<file path="src/rtl/crc3_frame_tx.sv">
// Serial frame transmitter: serializes DATA_W-bit words MSB-first, then appends a 3-bit CRC (x^3+x+1).
// Optional abort port pair is enabled by defining CRC3_FRAME_ABORT_EN.
module crc3_frame_tx #(
    parameter int unsigned DATA_W = 8
) (
    input  logic              clk,
    input  logic              rst,
    input  logic              s_valid,
    output logic              s_ready,
    input  logic [DATA_W-1:0] s_data,
    input  logic              s_last,
    output logic              tx_valid,
    output logic              tx_bit,
    output logic              tx_crc,
    output logic              busy,
    output logic              done,
    output logic [2:0]        crc_out
`ifdef CRC3_FRAME_ABORT_EN
    ,
    input  logic              abort,
    output logic              aborted
`endif
);

    localparam int unsigned CNT_W = $clog2(DATA_W);

    typedef enum logic [2:0] {
        ST_IDLE,
        ST_DATA,
        ST_WAIT,
        ST_FLUSH,
        ST_CRC
    } state_t;

    state_t             state;
    logic [DATA_W-1:0]  shreg;
    logic [CNT_W-1:0]   bit_cnt;
    logic               last_q;
    logic [2:0]         crc;
    logic [1:0]         phase;
    logic               take;
    logic               abort_hit;
    logic [2:0]         crc_data_nxt;
    logic [2:0]         crc_flush_nxt;

    function automatic logic [2:0] crc_step(input logic [2:0] c, input logic b);
        crc_step = {c[1:0], b} ^ (c[2] ? 3'b011 : 3'b000);
    endfunction

`ifdef CRC3_FRAME_ABORT_EN
    assign abort_hit = abort && (state != ST_IDLE);
`else
    assign abort_hit = 1'b0;
`endif

    assign crc_data_nxt  = crc_step(crc, shreg[DATA_W-1]);
    assign crc_flush_nxt = crc_step(crc, 1'b0);

    // Ready is withheld during an abort so a word is never accepted and then dropped.
    always_comb begin
        s_ready = 1'b0;
        unique case (state)
            ST_IDLE: s_ready = 1'b1;
            ST_WAIT: s_ready = !abort_hit;
            ST_DATA: s_ready = (bit_cnt == '0) && !last_q && !abort_hit;
            default: s_ready = 1'b0;
        endcase
    end

    assign take = s_valid && s_ready;

    // Output registers are loaded with next-cycle values alongside the state change.
    always_ff @(posedge clk) begin
        if (rst) begin
            state    <= ST_IDLE;
            shreg    <= '0;
            bit_cnt  <= '0;
            last_q   <= 1'b0;
            crc      <= '0;
            crc_out  <= '0;
            phase    <= '0;
            tx_valid <= 1'b0;
            tx_bit   <= 1'b0;
            tx_crc   <= 1'b0;
            busy     <= 1'b0;
            done     <= 1'b0;
`ifdef CRC3_FRAME_ABORT_EN
            aborted  <= 1'b0;
`endif
        end else begin
            done <= 1'b0;
`ifdef CRC3_FRAME_ABORT_EN
            aborted <= 1'b0;
`endif
            if (abort_hit) begin
                state    <= ST_IDLE;
                tx_valid <= 1'b0;
                tx_bit   <= 1'b0;
                tx_crc   <= 1'b0;
                busy     <= 1'b0;
`ifdef CRC3_FRAME_ABORT_EN
                aborted  <= 1'b1;
`endif
            end else begin
                unique case (state)
                    ST_IDLE: begin
                        if (take) begin
                            shreg    <= s_data;
                            last_q   <= s_last;
                            bit_cnt  <= CNT_W'(DATA_W - 1);
                            crc      <= '0;
                            state    <= ST_DATA;
                            busy     <= 1'b1;
                            tx_valid <= 1'b1;
                            tx_crc   <= 1'b0;
                            tx_bit   <= s_data[DATA_W-1];
                        end
                    end
                    ST_DATA: begin
                        crc <= crc_data_nxt;
                        if (bit_cnt != '0) begin
                            shreg   <= {shreg[DATA_W-2:0], 1'b0};
                            bit_cnt <= bit_cnt - 1'b1;
                            tx_bit  <= shreg[DATA_W-2];
                        end else if (last_q) begin
                            state    <= ST_FLUSH;
                            phase    <= '0;
                            tx_valid <= 1'b0;
                            tx_bit   <= 1'b0;
                        end else if (take) begin
                            shreg   <= s_data;
                            last_q  <= s_last;
                            bit_cnt <= CNT_W'(DATA_W - 1);
                            tx_bit  <= s_data[DATA_W-1];
                        end else begin
                            state    <= ST_WAIT;
                            tx_valid <= 1'b0;
                            tx_bit   <= 1'b0;
                        end
                    end
                    ST_WAIT: begin
                        if (take) begin
                            shreg    <= s_data;
                            last_q   <= s_last;
                            bit_cnt  <= CNT_W'(DATA_W - 1);
                            state    <= ST_DATA;
                            tx_valid <= 1'b1;
                            tx_bit   <= s_data[DATA_W-1];
                        end
                    end
                    ST_FLUSH: begin
                        crc <= crc_flush_nxt;
                        if (phase == 2'd2) begin
                            crc_out  <= crc_flush_nxt;
                            state    <= ST_CRC;
                            phase    <= '0;
                            tx_valid <= 1'b1;
                            tx_crc   <= 1'b1;
                            tx_bit   <= crc_flush_nxt[2];
                        end else begin
                            phase <= phase + 1'b1;
                        end
                    end
                    ST_CRC: begin
                        if (phase == 2'd2) begin
                            state    <= ST_IDLE;
                            busy     <= 1'b0;
                            tx_valid <= 1'b0;
                            tx_crc   <= 1'b0;
                            tx_bit   <= 1'b0;
                        end else begin
                            phase  <= phase + 1'b1;
                            tx_bit <= (phase == 2'd0) ? crc_out[1] : crc_out[0];
                            done   <= (phase == 2'd1);
                        end
                    end
                    default: state <= ST_IDLE;
                endcase
            end
        end
    end

endmodule

</file>
<file path="config.mk">
export PLATFORM = asap7
export DESIGN_NAME = crc3_frame_tx
export DESIGN_NICKNAME = d
export VERILOG_FILES = /design/src/rtl/crc3_frame_tx.sv
export SDC_FILE = /design/constraint.sdc
export NUM_CORES = 1
export LEC_CHECK = 0
export ABC_AREA = 1
export BUFFER_PORTS_ARGS = -buffer_cell BUFx2_ASAP7_75t_R
export CAP_MARGIN = 30
export CORE_ASPECT_RATIO = 1.4
export CORE_MARGIN = 1.2
export CORE_UTILIZATION = 30
export CORNER = WC
export CTS_BUF_LIST = BUFx4_ASAP7_75t_R
export DETAILED_ROUTE_END_ITERATION = 7
export GPL_TIMING_DRIVEN = 0
export SLEW_MARGIN = 20
export SYNTH_ARGS = -nofsm -noshare
export SYNTH_HDL_FRONTEND = slang
export SYNTH_SLANG_ARGS = --single-unit
</file>
<file path="constraint.sdc">
# times in ps, capacitances in fF
create_clock -name clk -period 1080 [get_ports clk]
set_clock_uncertainty 10 [all_clocks]
set_input_delay 216 -clock clk [delete_from_list [all_inputs] [get_ports clk]]
set_output_delay 216 -clock clk [all_outputs]
set_load 2 [all_outputs]
</file>
==> implementation parameters <==
Parameter                              Value

Critical path
  Arrival @ worst endpoint    427 ps
  Max Fanout on Critical Path    7
  Type of origin of the critical path    register
  Nature of the critical path endpoint    output port
  Critical Path, Cell by Cell    INVx4 > NOR2x2 > NAND3x2 > NOR2x1 > INVx2 > NAND2x2 > BUFx2
  Worst path buffer plus inverter count    3
  Kind of critical path    reg -> out
  Slowest-stage cell, CP    DFFHQNx1_ASAP7_75t_R
  CP peak stage delay    131 ps
  Required time of the critical path    854 ps
  Delay-heaviest family, CP    flip-flops

STA
  Tmin final    653 ps
  Final period utilization    0.604
  Slew at the pin closest to its max-slew limit    161 ps
  Worst-case headroom to the max-slew limit    0.498
  Max Slew Vio Count    0
  Total setup violations reported at the end of the flow    0
  Unrepaired setup endpoints after global routing    no
  Hold Vio Cnt, Final    0
  Fmax    1.53 GHz
  Setup total negative slack    0 ps
  Worst setup slack after layout    427 ps

Synth
  Commonest cells post-synth    43 x INVx1_ASAP7_75t_R, 28 x DFFHQNx1_ASAP7_75t_R, 23 x AOI21x1_ASAP7_75t_R, 23 x NAND2x1_ASAP7_75t_R, 19 x OA21x2_ASAP7_75t_R
  Synthesized instance count    209
  Compound-cell area share of the yosys netlist    0.306
  Cell with the most instances after synthesis    INVx1_ASAP7_75t_R
  Share of flip-flops with an asynchronous set or reset    0
  Xor/xnor cell area share of the yosys netlist    0.00664
  Primary flip-flop cell chosen by synthesis mapping    DFFHQNx1_ASAP7_75t_R
  Distinct cells, synth    25
  Area share of the largest cell type after synthesis    0.338
  Number of nets in the synthesized netlist    221
  Area leader, netlist    DFFHQNx1_ASAP7_75t_R
  Sequential fraction of the synthesis area    0.338
  Top cells by area, synth    DFFHQNx1_ASAP7_75t_R 34%, AOI21x1_ASAP7_75t_R 11%, NAND2x1_ASAP7_75t_R 8.3%, OA21x2_ASAP7_75t_R 8.0%, INVx1_ASAP7_75t_R 7.8%
  Mean Syn Cell Area    0.116 µm²
  Post-synthesis sequential element count    28
  Largest family of logic cells by synthesized area    compound AO/OA/AOI/OAI gates
  Post-synthesis simple-gate area fraction    0.253
  Adder and majority cell fraction of the synthesized area    0
  Number of warnings printed during yosys synthesis    1
  Synth Cell Area    24.2 µm²

Power
  P_int    0.0000571 W
  Net switching component of the power    0.0000455 W
  Clock share of power    0.117
  Share of total power in sequential cells    0.363
  Power density relative to cell area    3660 mW/mm²
  Switching portion of total power    0.442
  Total power    0.000103 W
  Leakage power of the design    311 nW
  Combinational fraction of design power    0.520
  Peak ir drop on the vdd network    0.710 mV

Finish
  Net total in the final layout    245
  FF/Latch Area    8.16 µm²
  Fillers    402
  Multi-input combinational cell area    13.7 µm²
  Non-filler cells, final    308
  Share of layout cells above drive strength 1    0.276
  Synth-to-Final Area Change    16.5%
  N_diodes    0

Die
  Die H    13.0 µm
  Cell row count    38
  I/O pins    21
  Die ar.    130 µm²
  Die W    9.98 µm
  Core Region    77.0 µm²
  Initial standard-cell utilization of the core    0.314

Place
  Inst Count DP    304
  I/O Buffers    19
  Routability Congestion    0.524
  Placed wire-length estimate after detailed placement    344 µm
  Post-Place Worst Slack    523 ps

Clock tree
  Number of hold buffers added after cts    0
  Clock buffer count from CTS    3
  Buffer levels on the longest clock path    2
  Quantity of gates resized following cts    0
  Worst-skew pair later-pin latency    81 ps
  CTS H-tree lvls    1
  Clock transition at the register clock pins on the worst setup and hold paths after CTS    47 ps
  CTS tree    built
  Setup Buffers After CTS    0
  Number of sinks on the clock net    28
  Cell at the root of the clock tree    BUFx4_ASAP7_75t_R

Global route
  Maximum number of pins on one net before global-route repair    17
  First-pass GRT wire length    712 µm
  Total congestion overflow after global routing    0
  Via count of the first global-routing pass    1,642
  Tot GR Track Use    0.0422

Detailed routing
  Routed via count    1,627
  Via density per instance    5.28
  M4 WL post-DR    31 µm
  Drt pass-1 iters    2
  # DRC    0
  Count of routing violations after the opening detailed-route iteration    41
  M2 Routed Length    178 µm
  Post-route ant nets    0
  Average wire per standard cell    1.40 µm
  Sum of M3 wire segment lengths after detailed routing    212 µm
  WL final    431 µm

Status
  Status    completed

Flow run
  Total of max-cap violations    0

Worst hold path
  Classification of the worst-slack hold path    reg -> reg
[metrics by stage]
| stage | hold slack, ps | area (µm²) | util |
|---|---|---|---|
| 2_1_floorplan | 74.2 | 24.2 | - |
| 4_1_cts | 79.1 | 28.1 | 0.365 |
| 3_3_place_gp | 78.0 | 27.8 | 0.360 |
| 3_5_place_dp | 79.0 | 27.8 | 0.360 |
| 5_1_grt | 84.7 | 28.1 | 0.365 |
| 6_report | 78.0 | 28.1 | 0.365 |
[final timing paths]
kind	startpoint	to	slack (ps)	cells after the start
max reg2reg	state[2]$_SDFFE_PP0P_	shreg[3]$_SDFFE_PP0P_	585	7
max	state[2]$_SDFFE_PP0P_	s_ready	427	7
min	bit_cnt[0]$_SDFFE_PP0P_	bit_cnt[0]$_SDFFE_PP0P_	78	1
min reg2reg	bit_cnt[0]$_SDFFE_PP0P_	bit_cnt[0]$_SDFFE_PP0P_	78	1
[placed cells by master, fill, tap and decap left out]
| cell | instances |
|---|---|
| OAI21x1_ASAP7_75t_R | 8 |
| AND3x1_ASAP7_75t_R | 7 |
| AOI22x1_ASAP7_75t_R | 1 |
| NAND3x2_ASAP7_75t_R | 1 |
| OA211x2_ASAP7_75t_R | 1 |
| BUFx4_ASAP7_75t_R | 3 |
| AOI21x1_ASAP7_75t_R | 23 |
| NOR3x1_ASAP7_75t_R | 1 |
| OA21x2_ASAP7_75t_R | 19 |
| BUFx2_ASAP7_75t_R | 23 |
| NOR2x1_ASAP7_75t_R | 11 |
| XOR2x2_ASAP7_75t_R | 1 |
| NOR2x2_ASAP7_75t_R | 2 |
| AND4x1_ASAP7_75t_R | 2 |
| AOI211x1_ASAP7_75t_R | 2 |
| AND2x2_ASAP7_75t_R | 7 |
| INVx3_ASAP7_75t_R | 1 |
| OR2x2_ASAP7_75t_R | 1 |
| OR3x1_ASAP7_75t_R | 4 |
| INVx1_ASAP7_75t_R | 43 |
| NAND2x2_ASAP7_75t_R | 3 |
| INVx2_ASAP7_75t_R | 1 |
| OR4x1_ASAP7_75t_R | 1 |
| INVx4_ASAP7_75t_R | 1 |
| AO21x1_ASAP7_75t_R | 14 |
| DFFHQNx1_ASAP7_75t_R | 28 |
| NAND2x1_ASAP7_75t_R | 23 |
[power by group through the flow]
stage / registers, W / logic [W] / clock network, W
detailed placement: 0.0000385 / 0.0000540 / 0
floorplan: 0.0000379 / 0.0000469 / 0
global placement: 0.0000385 / 0.0000537 / 0
global route: 0.0000377 / 0.0000568 / 0.0000131
finish: 0.0000373 / 0.0000536 / 0.0000120
CTS: 0.0000374 / 0.0000542 / 0.0000123
[state kept, by name, indices dropped and copies added, names as in the netlist]
name and cells:
shreg 8, bit_cnt 3, crc 3, crc_out 3
state 3, phase 2, busy 1, done 1
last_q 1, tx_bit 1, tx_crc 1, tx_valid 1
[area by class of cell]
cell class              instances  area share
repair buffers                 19      0.0492
inverters                      45      0.0720
clock buffers                   3      0.0109
plain buffers                   4      0.0104
multi-input cells             132       0.486
flip-flops and latches         28       0.290
well taps                      76      0.0788
clock inverters                 1     0.00259
[per-layer routing]
| layer | share of wire | GRT usage | up-vias |
|---|---|---|---|
| M2 | 0.41 | 0.0890 | 854 |
| M4 | 0.072 | 0.0151 | 10 |
| M5 | 0.019 | 0.0100 | 0 |
| M3 | 0.49 | 0.0897 | 50 |
| M6 | 0 | 0 | 0 |
| M1 | - | - | 713 |
| M7 | 0 | 0 | - |
[logic make-up after synthesis]
family / after synthesis
AOI/OAI and AO/OA: 68
xor gates and xnor gates: 1
buffers and inverters: 49
DFF: 28
and+or+nand+nor: 63
Power figures use the tool's default switching activity.
